`config.mk`:
```
export PLATFORM = asap7
export DESIGN_NAME = fifo_shift_ctrl
export DESIGN_NICKNAME = d
export VERILOG_FILES = /design/src/rtl/fifo_shift_ctrl.sv
export SDC_FILE = /design/constraint.sdc
export NUM_CORES = 1
export LEC_CHECK = 0
export ABC_AREA = 1
export BUFFER_PORTS_ARGS = -buffer_cell BUFx3_ASAP7_75t_R
export CAP_MARGIN = 15
export CORE_MARGIN = 2.5
export CORE_UTILIZATION = 45
export CORNER = BC
export CTS_BUF_LIST = BUFx16f_ASAP7_75t_R
export DETAILED_ROUTE_END_ITERATION = 6
export PLACE_DENSITY = 0.59
export REMOVE_ABC_BUFFERS = 1
export SLEW_MARGIN = 20
export SYNTH_ARGS = -nofsm -noshare
export SYNTH_HDL_FRONTEND = slang
export SYNTH_SLANG_ARGS = --single-unit
```
`constraint.sdc`:
```
# times in ps, capacitances in fF
create_clock -name clk -period 360 [get_ports clk]
set_input_delay 36 -clock clk [delete_from_list [all_inputs] [get_ports clk]]
set_output_delay 36 -clock clk [all_outputs]
set_load 3 [all_outputs]
```
`src/rtl/fifo_shift_ctrl.sv`:
```
`default_nettype none
// +----------------------------------------------------------------------------+
// | fifo_shift_ctrl: shift-register FIFO with occupancy, oldest-entry pop and   |
// | age-indexed random read.  Rev 1.0                                          |
// +----------------------------------------------------------------------------+
module fifo_shift_ctrl #(
  parameter int BIT_WIDTH  = 16,
  parameter int NUM_WORDS  = 64,
  parameter int ADDR_WIDTH = 6
) (
  input  logic                  clk,
  input  logic                  fifo_reset_n,
  input  logic [BIT_WIDTH-1:0]  write_data,
  input  logic                  write_en,
  input  logic                  pop_en,
  input  logic [ADDR_WIDTH-1:0] index,
  input  logic                  read_en,
  output logic [BIT_WIDTH-1:0]  read_data,
  output logic                  read_valid,
  output logic [BIT_WIDTH-1:0]  pop_data,
  output logic                  pop_valid,
  output logic [ADDR_WIDTH:0]   count,
  output logic                  full,
  output logic                  empty,
  output logic                  overflow,
  output logic                  underflow
);

  localparam logic [ADDR_WIDTH:0] FULL_COUNT = (ADDR_WIDTH+1)'(NUM_WORDS);
  localparam logic [ADDR_WIDTH:0] ONE_COUNT  = (ADDR_WIDTH+1)'(1);

  logic [BIT_WIDTH-1:0]  reg_file [0:NUM_WORDS-1];
  logic [ADDR_WIDTH:0]   count_q;
  logic                  pop_ok;
  logic                  push_ok;
  logic                  read_hit;
  logic [ADDR_WIDTH-1:0] oldest_idx;

  // Status is decoded from the count register only.
  assign full  = (count_q == FULL_COUNT);
  assign empty = (count_q == '0);
  assign count = count_q;

  // A pop frees a slot in the same edge, so a full FIFO still accepts push+pop.
  assign pop_ok     = pop_en && !empty;
  assign push_ok    = write_en && (!full || pop_ok);
  assign read_hit   = ({1'b0, index} < count_q) && ({1'b0, index} < FULL_COUNT);
  assign oldest_idx = ADDR_WIDTH'(count_q - ONE_COUNT);

  // Storage carries no reset; stale words are hidden by the count.
  always_ff @(posedge clk) begin
    if (fifo_reset_n && push_ok) begin
      for (int k = NUM_WORDS - 1; k > 0; k--) begin
        reg_file[k] <= reg_file[k-1];
      end
      reg_file[0] <= write_data;
    end
  end

  always_ff @(posedge clk) begin
    if (!fifo_reset_n) begin
      count_q    <= '0;
      read_data  <= '0;
      read_valid <= 1'b0;
      pop_data   <= '0;
      pop_valid  <= 1'b0;
      overflow   <= 1'b0;
      underflow  <= 1'b0;
    end else begin
      if (push_ok && !pop_ok) begin
        count_q <= count_q + ONE_COUNT;
      end else if (pop_ok && !push_ok) begin
        count_q <= count_q - ONE_COUNT;
      end

      pop_valid <= pop_ok;
      if (pop_ok) begin
        pop_data <= reg_file[oldest_idx];
      end

      if (write_en && !push_ok) begin
        overflow <= 1'b1;
      end
      if (pop_en && !pop_ok) begin
        underflow <= 1'b1;
      end

      // read_data holds its value when no read is requested.
      read_valid <= read_en && read_hit;
      if (read_en) begin
        read_data <= read_hit ? reg_file[index] : '0;
      end
    end
  end

endmodule
`default_nettype wire

```
# Word level (Yosys, flattened, before mapping)
# Memory sizes are Yosys's and may differ from the RTL's. A register that Yosys moved wholly into a read port is not among the register bits.
# Index checks and enable logic that the tools add are counted.
# Widths: inputs -> output; s select.
[op_classes] magnitude_cmp=1 addsub=2 reduce_logical=16 n_eq_ne=1 mux=5
[op_table] operator="$mux 16" n=1
[op_table] operator="$mux 7" n=2
[op_table] operator="$logic_and 1x1->1" n=8
[op_table] operator="$add 7x1->7 const B" n=1
[op_table] operator="$eq 7x7->1 const B" n=1
[op_table] operator="$logic_not 7->1" n=1
[op_table] operator="$lt 6x7->1" n=1
[op_table] operator="$sub 7x1->7 const B" n=1
[op_table] operator="$logic_not 1->1" n=5
[op_table] operator="$mux 1" n=2
[op_table] operator="$reduce_bool 2->1" n=1
[op_table] operator="$logic_or 1x1->1" n=1
[totals] register_bits=27 input_bits=27 output_inout_bits=45 ram_bits=1024 memories=1 elab_cells=32
[mem_list] name="reg_file" depth=64 word_bits=16 read_ports=65 rd_ports_with_merged_regs=1 write_ports=64 line="32" text="logic [BIT_WIDTH-1:0] reg_file [0:NUM_WORDS-1];"

# Longest topological paths before layout
# Gate-level depths: netlist (run 1).
[logic_depth] ltp_word=9 ltp_mapped=12 ltp_nobuf=9

# Worst setup path after synthesis (run 1)
# Ideal clock, no wire load.
[synth_path] kind="register to register" start="reg count_q[1] (netlist: count[1])" end="reg pop_data[0], read port of reg_file" n_path_buf=2 setup_ps=15.3 arrival_ps=223.7 period_less_slack_ps=238.9 t_required_ps=344.7 stages_incl_launch_ff=10 slack_ps=121.1 cell_sequence="DFFHQNx1 > BUFx3 > NAND2x2 > NOR2x1 > XOR2x2 > INVx1 > BUFx2 > AOI21x1 > AOI21x1 > AOI21x1"
[synth_via] elab_chain_cells=3 word_cells_on_any_way=4 cone_classes="1 x add/sub; 3 x reduce/logical"
[synth_rtl] element="start: declaration" line="33" text="logic [ADDR_WIDTH:0] count_q;"
[synth_rtl] element="start signal: assignment" line="71" text="count_q <= count_q + ONE_COUNT;"
[synth_rtl] element="start signal: assignment" line="73" text="count_q <= count_q - ONE_COUNT;"
[synth_rtl] element="branches (longest 3 deep; another with $sub 7x1->7)"
[synth_rtl] element="end: declaration" line="20" text="output logic [BIT_WIDTH-1:0] pop_data,"
# Parallel ways; which one is timed is not known.
# A chain may end at the register's enable or synchronous reset.

# Worst setup path in the final report (run 1)
[layout_path] start="reg count_q[1] (netlist: count[1])" end="out count[1]"
[layout_lines] element="end: declaration" line="22" text="output logic [ADDR_WIDTH:0] count,"
# No word-level cell between the ends.

==> summary.log, run 1 <==
INFO  clock_tree     clock_tree.htree_level_count=2
INFO  critical_path  endpoint_kind=output port
INFO  worst_hold_path hold_path.startpoint=write_data[10]
INFO  die            fp.dieH=51.1µm
INFO  sta            holdWs=15.7ps
INFO  flow_run       max_cap_violations=0
INFO  pwr            clockPowerShare=16.9%
INFO  worst_hold_path worstHoldEndpoint=reg_file[0][10]
INFO  die            die_width=51.1µm
INFO  pwr            post-layout-total-power=20.0mW
INFO  die            core_area=2100µm²
INFO  pwr            combinationalPowerShare=48.2%
INFO  critical_path  r2r_cells=10
INFO  finish         final_common_cell=NOR2x1_ASAP7_75t_R
INFO  run_status     run_status=complete, no violations
INFO  clock_tree     post_cts_setup_buffer_count=0
INFO  die            floorplan.die_area=2610µm²
INFO  synthesis      synthXorXnorAreaFrac=0.151%
INFO  sta            fin_setup_tns=0ps
INFO  routing        via_density=8.19
INFO  die            floorplan.rows=169
INFO  synthesis      synth_sequential_area_ratio=32.6%
INFO  worst_hold_path hold_path.class=in -> reg
INFO  sta            tightestPinTransition=241ps
INFO  placement      buffer_ports.inserted=71
INFO  finish         area_growth_syn_to_layout=2.78%
INFO  critical_path  crit_path_cell_chain=BUFx6f, INVx3, BUFx6f, BUFx3
INFO  critical_path  worst_path_max_delay_cell=INVx3_ASAP7_75t_R
INFO  pwr            internal_power=11.4mW
INFO  clock_tree     cts_hold_buf=75
INFO  finish         mostFrequentLayoutCells=NOR2x1_ASAP7_75t_R, AO21x1_ASAP7_75t_R, DFFHQNx1_ASAP7_75t_R, NAND2x1_ASAP7_75t_R, INVx1_ASAP7_75t_R
INFO  critical_path  crit-reg2reg-capture=pop_data[12]
INFO  clock_tree     path_clk_slew=15ps
INFO  global_routing number_of_global_route_vias_before_repair=59,698
INFO  finish         post_route_cells_drive_above_1_share=13.1%
INFO  sta            timing.slew.headroom=24.7%
INFO  critical_path  critical-path-top-cell-by-count=BUFx6f_ASAP7_75t_R
INFO  synthesis      post_synth_fa_ha_maj_area_fraction=0.0137%
INFO  clock_tree     cts_root_buf=BUFx16f_ASAP7_75t_R
INFO  global_routing grt_start_max_net_pins=130
INFO  critical_path  worstReg2RegStart=count[2]
INFO  routing        detailroute.via_count=68,592
INFO  routing        drc_markers=0
INFO  synthesis      netlist_instances=8,098
INFO  finish         number_of_nets_in_the_layout=7,931
INFO  synthesis      ys_seq_elements=1,067
INFO  pwr            worst_supply_voltage_drop_on_vdd=10.5mV
INFO  clock_tree     cts_buf_count=59
INFO  pwr            cellPowerDensity=20,400nW/µm²
INFO  critical_path  cp-start-kind=register
INFO  routing        first_iter_violations=1,418
INFO  sta            timing.final.hold_violations=0
INFO  routing        routed_wirelength_normalized_by_instance_count=2.89µm
INFO  clock_tree     clkSinkCount=1,067
INFO  critical_path  crit_fanout=47
INFO  pwr            netSwitchingPower=8.64mW
INFO  die            ios=72
INFO  placement      gpl.final_weighted_congestion=0.567
INFO  sta            final.setup_skew=10.8ps
INFO  clock_tree     post_cts_resize_count=0
INFO  synthesis      area_of_the_mapped_netlist=955µm²
INFO  synthesis      synth_compound_area_share=36.4%
INFO  sta            final_max_slew_viol_count=0
INFO  synthesis      yosys.area_share.simple=21.1%
INFO  finish         fillers=11,085
INFO  clock_tree     cts-root-to-sink-buffers=3
INFO  critical_path  critical-path-max-stage-delay=51ps
INFO  synthesis      dominant_combinational_cell_family_by_area_after_synthesis=compound AO/OA/AOI/OAI gates
INFO  sta            final_min_period_over_clock_period=96.6%
INFO  sta            final.min_clock_period=348ps
INFO  finish         antenna-diode-count=0
INFO  critical_path  cp.required=324ps
INFO  synthesis      syn-mean-instance-area=0.118µm²
INFO  pwr            cellLeakagePower=561nW
INFO  finish         layout.area.seq=311µm²
INFO  pwr            seq_power_share=34.9%
INFO  synthesis      synth_warnings=1
INFO  clock_tree     worst_skew_pair.late_latency=77ps
INFO  pwr            switching_share=43.2%
INFO  critical_path  worst_ep_arrival_time=312ps
INFO  critical_path  cp-startpoint=count[1]
INFO  sta            fmaxAchievable=2.88GHz
INFO  critical_path  timing_worst_setup_path_type=reg -> out
INFO  critical_path  setup.reg_to_reg.worst_slack=18ps
INFO  clock_tree     tritoncts_clock_tree=built
INFO  routing        drtPass1Iterations=6
INFO  placement      detailedPlacementHpwl=14.7mm
INFO  routing        antenna_violating_nets_post_route=0
INFO  global_routing first_pass_grt_wire_length=35.6mm
INFO  finish         multi_input_logic_area=551µm²
INFO  worst_hold_path hold_path_depth=5
INFO  global_routing globalRoute.totalOverflow=0
INFO  die            initial_utilization=45.5%
INFO  sta            unrepaired_setup_endpoints_after_global_routing=no
INFO  global_routing globalRouteTotalUtil=10.8%
INFO  synthesis      synthDistinctLibCells=31
INFO  routing        drt_total_wl=24.2mm
INFO  sta            timing.final.setup_violations=0
==> cells in the mapped netlist (all sizes together) <==
cell type  count  share of area, %
NOR2        1246                11
AO21        1107                10
DFFHQN      1067                33
NAND2        928               8.5
INV          909               4.2
AOI21        790               9.7
BUF          655               5.6
OA21         478               5.1
OAI21        444               5.4
AOI22        187               2.9
OAI22         97               1.5
AOI211        64               1.2
NAND3         55              0.92
AO22          29              0.40
AND2          15              0.14
OA22           9              0.14
XOR2           9              0.15
AND3           3             0.027
AND4           2             0.021
OR4            2             0.021
MAJ            1             0.014
OR2            1            0.0092
==> sequential cells by signal, indices dropped and copies added, names as in the netlist <==
signal      cells
count           7
overflow        1
pop_data       16
pop_valid       1
read_data      16
read_valid      1
reg_file     1024
underflow       1
==> critical path: cells and delay by family (launching register included) <==
family                 cells  cell delay (ps)
buffers and inverters      4              143
DFF                        1               51
==> cell type report <==
class / instances / area share (%)
inverter: 909 / 4.09
sequential: 1067 / 31.7
clock buffer: 64 / 2.09
clock inverter: 43 / 0.291
multi-input combinational: 5467 / 56.1
tap: 423 / 1.26
timing repair buffer: 400 / 4.42
==> routing by layer <==
metal,vias to the layer above,global-route usage (%),wire length [µm]
M4,283,1.56,2180
M7,-,0,4
M2,38773,26.7,9700
M3,3486,22.3,11800
M5,4,1.65,487
M1,26044,-,-
M6,2,0,1
==> through the flow <==
stage          setup slack [ps]  std cells  area, µm²  utilization [%]
3_3_place_gp               35.2       8191        952             45.4
6_report                   12.3       8373        981             46.7
3_5_place_dp               34.7       8191        952             45.4
2_1_floorplan             -3021       7443        901                -
4_1_cts                    11.7       8373        981             46.7
5_1_grt                    3.15       8373        981             46.7
==> worst max-delay path by stage <==
stage,end,slack [ps]
floorplan,reg_file[0][0],-3021
detailed placement,pop_data[1],35
global route,count[1],3
CTS,count[1],12
global placement,pop_data[1],35
finish,count[1],12
==> power by group through the flow <==
stage / Clock, mW / Combinational, mW / Sequential (mW)
6_report: 3.38 / 9.65 / 6.97
3_5_place_dp: 0 / 9.56 / 7.11
3_3_place_gp: 0 / 9.52 / 7.11
2_1_floorplan: 0 / 10.7 / 7.10
5_1_grt: 3.53 / 10.0 / 7.03
4_1_cts: 3.41 / 9.60 / 6.98
==> kinds of logic (layout without fill, tap and decap cells) <==
| kind of cell | count (synthesis) | after routing |
|---|---|---|
| flip-flops | 1067 | 1067 |
| adder cells (fa/ha/maj) | 1 | 1 |
| AO/OA/AOI/OAI | 3205 | 3205 |
| AND/OR/NAND/NOR | 2252 | 2252 |
| buffers and inverters | 1564 | 1416 |
| XOR/XNOR | 9 | 9 |
Note: power is estimated with default switching activity, not from simulation.
==> inputs of run 2 (changes only) <==
Settings changed: CORE_UTILIZATION 45 to 50, PLACE_DENSITY 0.59 to 0.65, SLEW_MARGIN 20 to 10.
==> run 2 against run 1 <==
Compared with the run above: final area rose by 0.15%; setup slack lost 2.9 ps; largest power group unchanged; global-route usage is 0.59 points higher; highest routed layer unchanged; power is 0.32% lower; first-iteration DRC count fell by 3.7%; hold slack worse by 4.4 ps; register-to-register slack got worse by 8 ps.
==> summary.log, run 2 (same netlist as run 1, synthesis figures left out) <==
INFO  routing        antenna_violating_nets_post_route=0 [unchanged]
INFO  finish         final_core_utilization=51.8% [+5.1 points]
INFO  clock_tree     clock_tree.htree_level_count=2 [unchanged]
INFO  critical_path  r2r_cells=8 [-2]
INFO  finish         top_reg_by_flops=reg_file
INFO  flow_run       max_cap_violations=0 [unchanged]
INFO  routing        drc_markers=0 [unchanged]
INFO  finish         fillers=10,158 [-8.4%]
INFO  pwr            cellLeakagePower=563nW [+0.32%]
INFO  pwr            clockPowerShare=17.1% [+0.2 points]
INFO  sta            fmaxAchievable=2.85GHz [-0.81%]
INFO  worst_hold_path hold_path.class=in -> reg
INFO  critical_path  crit-reg2reg-capture=reg_file[0][1]
INFO  clock_tree     cts_buf_count=59 [unchanged]
INFO  global_routing globalRoute.totalOverflow=0 [unchanged]
INFO  critical_path  cp.required=426ps [+102 ps]
INFO  clock_tree     post_cts_resize_count=0 [unchanged]
INFO  finish         post_route_cells_drive_above_1_share=13.3% [+0.24 points]
INFO  pwr            worst_supply_voltage_drop_on_vdd=11.9mV [+13%]
INFO  critical_path  cp-start-kind=register
INFO  sta            unrepaired_setup_endpoints_after_global_routing=no
INFO  finish         area_growth_syn_to_layout=2.93%
INFO  routing        via_density=8.18 [-0.11%]
INFO  critical_path  cp-startpoint=count[0]
INFO  critical_path  timing_worst_setup_path_type=reg -> reg
INFO  sta            timing.slew.headroom=11.2% [-13 points]
INFO  clock_tree     path_clk_slew=16ps [about the same]
INFO  worst_hold_path hold_path.startpoint=write_data[9]
INFO  placement      gpl.final_weighted_congestion=0.569 [+0.48%]
INFO  finish         reg.largest.list=reg_file x1024, pop_data x16, read_data x16
INFO  sta            timing.final.setup_violations=0 [unchanged]
INFO  finish         number_of_nets_in_the_layout=7,954 [+0.29%]
INFO  pwr            netSwitchingPower=8.59mW [-0.57%]
INFO  placement      detailedPlacementHpwl=14.5mm [-1.4%]
INFO  sta            final_max_slew_viol_count=0 [unchanged]
INFO  routing        route.m4.wl=2.38mm [+9.3%]
INFO  critical_path  endpoint_kind=register
INFO  finish         multi_input_logic_area=551µm² [unchanged]
INFO  sta            final_min_period_over_clock_period=97.4% [+0.79 points]
INFO  pwr            seq_power_share=35.0% [about the same]
INFO  finish         mostFrequentLayoutCells=NOR2x1_ASAP7_75t_R, AO21x1_ASAP7_75t_R, DFFHQNx1_ASAP7_75t_R, NAND2x1_ASAP7_75t_R, INVx1_ASAP7_75t_R
INFO  finish         largest_register_ffs=1,024 [unchanged]
INFO  global_routing first_pass_grt_wire_length=34.6mm [-2.6%]
INFO  pwr            switching_share=43.0% [-0.11 points]
INFO  routing        drt_total_wl=23.2mm [-4.1%]
INFO  sta            final.setup_skew=14.5ps [+3.65 ps]
INFO  clock_tree     tritoncts_clock_tree=built
INFO  placement      numPlacedInstances=8,195 [+0.049%]
INFO  die            fp.dieH=48.7µm [-4.6%]
INFO  clock_tree     post_cts_setup_buffer_count=0 [unchanged]
INFO  sta            timing.final.hold_violations=0 [unchanged]
INFO  clock_tree     worst_skew_pair.late_latency=80ps [+3 ps]
INFO  finish         layout.cell_area.non_filler=982µm² [+0.15%]
INFO  routing        drtPass1Iterations=6 [unchanged]
INFO  global_routing globalRouteTotalUtil=11.4% [+0.59 points]
INFO  pwr            internal_power=11.4mW [-0.12%]
INFO  finish         layout.area.seq=311µm² [unchanged]
INFO  clock_tree     clkSinkCount=1,067 [unchanged]
INFO  pwr            post-layout-total-power=19.9mW [-0.32%]
INFO  run_status     run_status=complete, no violations
INFO  finish         final_cells=8,377 [+0.048%]
INFO  clock_tree     cts-root-to-sink-buffers=3 [unchanged]
INFO  die            floorplan.rows=161 [-4.7%]
INFO  critical_path  worst_ep_arrival_time=417ps [+105 ps]
INFO  global_routing number_of_global_route_vias_before_repair=59,954 [+0.43%]
INFO  pwr            cellPowerDensity=20,300nW/µm² [-0.46%]
INFO  routing        detailroute.via_count=68,552 [-0.058%]
INFO  routing        first_iter_violations=1,365 [-3.7%]
INFO  die            floorplan.die_area=2370µm² [-9.0%]
INFO  sta            final.min_clock_period=351ps [+2.85 ps]
INFO  die            core_area=1900µm² [-9.7%]
INFO  worst_hold_path hold_path_depth=5 [unchanged]
INFO  critical_path  worstReg2RegStart=count[0]
INFO  global_routing grt_start_max_net_pins=97 [-25%]
INFO  routing        wl_m2=8.84mm [-8.9%]
INFO  critical_path  setup.reg_to_reg.worst_slack=9ps [-8 ps]
INFO  worst_hold_path worstHoldEndpoint=reg_file[0][9]
INFO  routing        routed-wl-m3=11.6mm [-1.8%]
INFO  placement      placed_area=953µm² [+0.11%]
INFO  routing        routed_wirelength_normalized_by_instance_count=2.77µm [-4.1%]
INFO  pwr            combinationalPowerShare=47.9% [-0.3 points]
INFO  placement      buffer_ports.inserted=71 [unchanged]
INFO  finish         antenna-diode-count=0 [unchanged]
INFO  die            initial_utilization=50.3% [+4.9 points]
INFO  finish         final_common_cell=NOR2x1_ASAP7_75t_R
INFO  die            die_width=48.7µm [-4.6%]
INFO  critical_path  crit_fanout=96 [+100%]
INFO  clock_tree     cts_root_buf=BUFx16f_ASAP7_75t_R
INFO  sta            tightestPinTransition=284ps [+43.0 ps]
INFO  die            ios=72 [unchanged]
## run 2: cell count changes in the layout (fill, tap and decap cells not counted), sizes merged
| cell | delta |
|---|---|
| BUF | +24 |
## run 2: worst max path at each step
stage / slack, ps / end
2_1_floorplan: -3021 / reg_file[0][0]
3_3_place_gp: 54 / reg_file[57][9]
3_5_place_dp: 51 / reg_file[28][9]
4_1_cts: 38 / empty
5_1_grt: 17 / reg_file[0][1]
6_report: 9 / reg_file[0][1]
## run 2: power by group through the flow
stage               Combinational [mW]  Clock, mW  Sequential [mW]
finish                            9.56       3.41             6.98
global route                      9.93       3.55             7.04
CTS                               9.50       3.43             6.98
detailed placement                9.45          0             7.11
global placement                  9.40          0             7.11
floorplan                         10.7          0             7.10
## run 2: critical path: stages, from the launching register on
cell and delay [ps]:
DFFHQNx3_ASAP7_75t_R 67, NAND2x2_ASAP7_75t_R 34, OR4x1_ASAP7_75t_R 18, OAI21x1_ASAP7_75t_R 13, OR2x6_ASAP7_75t_R 41, BUFx24_ASAP7_75t_R 39
NAND2x1_ASAP7_75t_R 29, OA21x2_ASAP7_75t_R 19, BUFx2_ASAP7_75t_R 13
## run 2: layout make-up
cell class / instances / share of cell area [%]
Inverter: 909 / 4.08
Multi-Input combinational cell: 5467 / 56.0
Tap cell: 403 / 1.20
Sequential cell: 1067 / 31.7
Clock inverter: 43 / 0.304
Timing Repair Buffer: 423 / 4.57
Clock buffer: 65 / 2.12
## run 2: repair_timing
action / CTS / global route
setup endpoints to repair: 0 / 0
hold endpoints to repair: 33 / 0
hold buffers: 74 / 0
## run 2: per-stage QoR
stage | setup TNS [ps] | hold slack [ps] | setup slack, ps
after floorplan | -3144340 | 36.2 | -3021
after global placement | 0 | 46.0 | 54.4
after detailed placement | 0 | 46.6 | 51.1
after CTS | 0 | 0.398 | 37.8
after global routing | 0 | 8.24 | 16.8
final | 0 | 11.3 | 9.45
## run 2: layer usage
metal / share of wire [%] / vias to the layer above / GRT usage, %
M2: 38 / 38459 / 27.7
M3: 50 / 3677 / 24.3
M5: 1.6 / 8 / 1.22
M7: 0.022 / - / 0
M1: - / 26091 / -
M6: 0.026 / 4 / 0
M4: 10 / 313 / 1.83
==> inputs of run 3 (changes only) <==
Settings changed: REMOVE_ABC_BUFFERS 1 to unset.
==> run 3 against run 2 <==
Compared with the run above: combinational power grew 1%; via count grew 0.80%; die area unchanged; critical path depth shrank 1; count of clock-buffer cells in the layout up 3; final area barely moved; power rose by 1.0%; first-iteration DRC count increased by 6.7%; sequential power barely moved; sequential share of layout area barely moved; maximum frequency rose by 0.88%; critical path type unchanged; largest cell class unchanged.
==> summary.log, run 3 (same netlist as run 1, synthesis figures left out) <==
INFO  run_status     run_status=complete, no violations
INFO  sta            timing.final.setup_violations=0 [unchanged]
INFO  clock_tree     cts-root-to-sink-buffers=3 [unchanged]
INFO  finish         final_core_utilization=51.8% [about the same]
INFO  critical_path  cp-start-kind=register
INFO  critical_path  worstReg2RegStart=count[0]
INFO  finish         final_cells=8,379 [+0.024%]
INFO  flow_run       max_cap_violations=0 [unchanged]
INFO  global_routing number_of_global_route_vias_before_repair=60,093 [+0.23%]
INFO  routing        routed_wirelength_normalized_by_instance_count=2.87µm [+3.6%]
INFO  pwr            cellLeakagePower=563nW [about the same]
INFO  clock_tree     cts_buf_count=58 [-1.7%]
INFO  global_routing globalRoute.totalOverflow=0 [unchanged]
INFO  critical_path  r2r_cells=7 [-1]
INFO  critical_path  worst_setup_path_endpoint=reg_file[20][14]
INFO  pwr            cellPowerDensity=20,500nW/µm² [+1.0%]
INFO  critical_path  worst_ep_arrival_time=409ps [-8 ps]
INFO  finish         post_route_cells_drive_above_1_share=13.3% [about the same]
INFO  die            ios=72 [unchanged]
INFO  synthesis      synthesis.nets=8,125
INFO  die            fp.dieH=48.7µm [unchanged]
INFO  placement      buffer_ports.inserted=71 [unchanged]
INFO  clock_tree     post_cts_setup_buffer_count=0 [unchanged]
INFO  sta            timing.slew.headroom=16.3% [+5.1 points]
INFO  finish         largest_register_ffs=1,024 [unchanged]
INFO  global_routing globalRouteTotalUtil=11.8% [+0.38 points]
INFO  clock_tree     clock_tree.htree_level_count=2 [unchanged]
INFO  die            initial_utilization=50.3% [unchanged]
INFO  die            die_width=48.7µm [unchanged]
INFO  critical_path  crit-reg2reg-capture=reg_file[20][14]
INFO  clock_tree     cts_hold_buf=75 [+1.4%]
INFO  critical_path  endpoint_kind=register
INFO  routing        antenna_violating_nets_post_route=0 [unchanged]
INFO  finish         final_common_cell=NOR2x1_ASAP7_75t_R
INFO  clock_tree     clkSinkCount=1,067 [unchanged]
INFO  sta            fmaxAchievable=2.88GHz [+0.88%]
INFO  die            floorplan.die_area=2370µm² [unchanged]
INFO  routing        detailroute.via_count=69,102 [+0.80%]
INFO  placement      numPlacedInstances=8,198 [+0.037%]
INFO  worst_hold_path hold_path.class=in -> reg
INFO  routing        drtPass1Iterations=4 [-2]
INFO  pwr            worst_supply_voltage_drop_on_vdd=12.3mV [+3.4%]
INFO  sta            holdWs=19.2ps [+7.91 ps]
INFO  sta            unrepaired_setup_endpoints_after_global_routing=no
INFO  finish         top_reg_by_flops=reg_file
INFO  critical_path  timing_worst_setup_path_type=reg -> reg
INFO  finish         area_growth_syn_to_layout=2.94% [about the same]
INFO  critical_path  cp.required=422ps [-5 ps]
INFO  sta            tightestPinTransition=268ps [-16.2 ps]
INFO  sta            final.setup_skew=10.4ps [-4.09 ps]
INFO  routing        drt_total_wl=24.0mm [+3.6%]
INFO  sta            final_max_slew_viol_count=0 [unchanged]
INFO  die            floorplan.rows=161 [unchanged]
INFO  clock_tree     path_clk_slew=14ps [-2 ps]
INFO  routing        first_iter_violations=1,457 [+6.7%]
INFO  sta            final_min_period_over_clock_period=96.5% [-0.85 points]
INFO  finish         antenna-diode-count=0 [unchanged]
INFO  sta            timing.final.hold_violations=0 [unchanged]
INFO  finish         layout.cell_area.non_filler=983µm² [about the same]
INFO  sta            final.min_clock_period=347ps [-3.07 ps]
INFO  finish         number_of_nets_in_the_layout=7,957 [+0.038%]
INFO  finish         fillers=9,909 [-2.5%]
INFO  clock_tree     cts_root_buf=BUFx16f_ASAP7_75t_R
INFO  routing        via_density=8.25 [+0.78%]
INFO  clock_tree     worst_skew_pair.late_latency=76ps [-4 ps]
INFO  die            core_area=1900µm² [unchanged]
INFO  placement      placed_area=953µm² [about the same]
INFO  critical_path  setup.reg_to_reg.worst_slack=13ps [+3 ps]
INFO  finish         mostFrequentLayoutCells=NOR2x1_ASAP7_75t_R, AO21x1_ASAP7_75t_R, DFFHQNx1_ASAP7_75t_R, NAND2x1_ASAP7_75t_R, INVx1_ASAP7_75t_R
INFO  clock_tree     post_cts_resize_count=0 [unchanged]
INFO  global_routing first_pass_grt_wire_length=35.5mm [+2.6%]
INFO  sta            fin_setup_tns=0ps [unchanged]
INFO  sta            least_setup_slack_across_all_paths_after_layout=12.5ps [+3.07 ps]
INFO  routing        drc_markers=0 [unchanged]
INFO  pwr            post-layout-total-power=20.2mW [+1.0%]
INFO  placement      preCtsSetupSlack=52.3ps [+1.25 ps]
INFO  critical_path  cp-startpoint=count[0]
INFO  clock_tree     tritoncts_clock_tree=built
INFO  placement      gpl.final_weighted_congestion=0.584 [+2.5%]
INFO  finish         reg.largest.list=reg_file x1024, pop_data x16, read_data x16
INFO  global_routing grt_start_max_net_pins=96 [-1.0%]
INFO  placement      detailedPlacementHpwl=15.4mm [+6.1%]
INFO  worst_hold_path hold_path.startpoint=write_data[14]
INFO  critical_path  crit_fanout=95 [-1.0%]
[run 3: critical path, cell delays in order, from the launching register on]
cell and delay, ps:
DFFHQNx3_ASAP7_75t_R 67, NAND2x2_ASAP7_75t_R 31, OR4x1_ASAP7_75t_R 17, OAI21x1_ASAP7_75t_R 12
OR2x6_ASAP7_75t_R 35, BUFx6f_ASAP7_75t_R 28, NAND2x1_ASAP7_75t_R 34, OA21x2_ASAP7_75t_R 20
[run 3: routing by layer]
| metal | GRT usage (%) | vias to the layer above | routed length [µm] |
|---|---|---|---|
| M7 | 0 | - | 0 |
| M6 | 0 | 0 | 0 |
| M5 | 1.36 | 0 | 384 |
| M4 | 2.25 | 259 | 2660 |
| M3 | 24.6 | 4010 | 11900 |
| M2 | 28.7 | 38737 | 9100 |
| M1 | - | 26096 | - |
[run 3: cell type report]
class                   count  area [µm²]  share of cell area, %
multi-input cells        5467         551                   56.0
flip-flops and latches   1067         311                   31.7
repair buffers            427        44.9                   4.57
inverters                 909        40.1                   4.08
clock buffers              68        21.8                   2.22
well taps                 403        11.8                   1.20
clock inverters            38        2.19                  0.223
[run 3: worst min path at each step]
stage | to | cells past startpoint | slack (ps)
after detailed placement | overflow | 2 | 47
after global placement | overflow | 2 | 47
after global routing | reg_file[0][14] | 6 | 13
after CTS | overflow | 6 | 0.4
final | reg_file[0][14] | 6 | 19
after floorplan | overflow | 1 | 36
[run 3: report_power, final]
part / internal [mW] / total [mW] / switching, mW
clock network: 1.76 / 3.45 / 1.70
registers: 6.02 / 7.00 / 0.984
logic: 3.66 / 9.70 / 6.04
total: 11.4 / 20.2 / 8.71
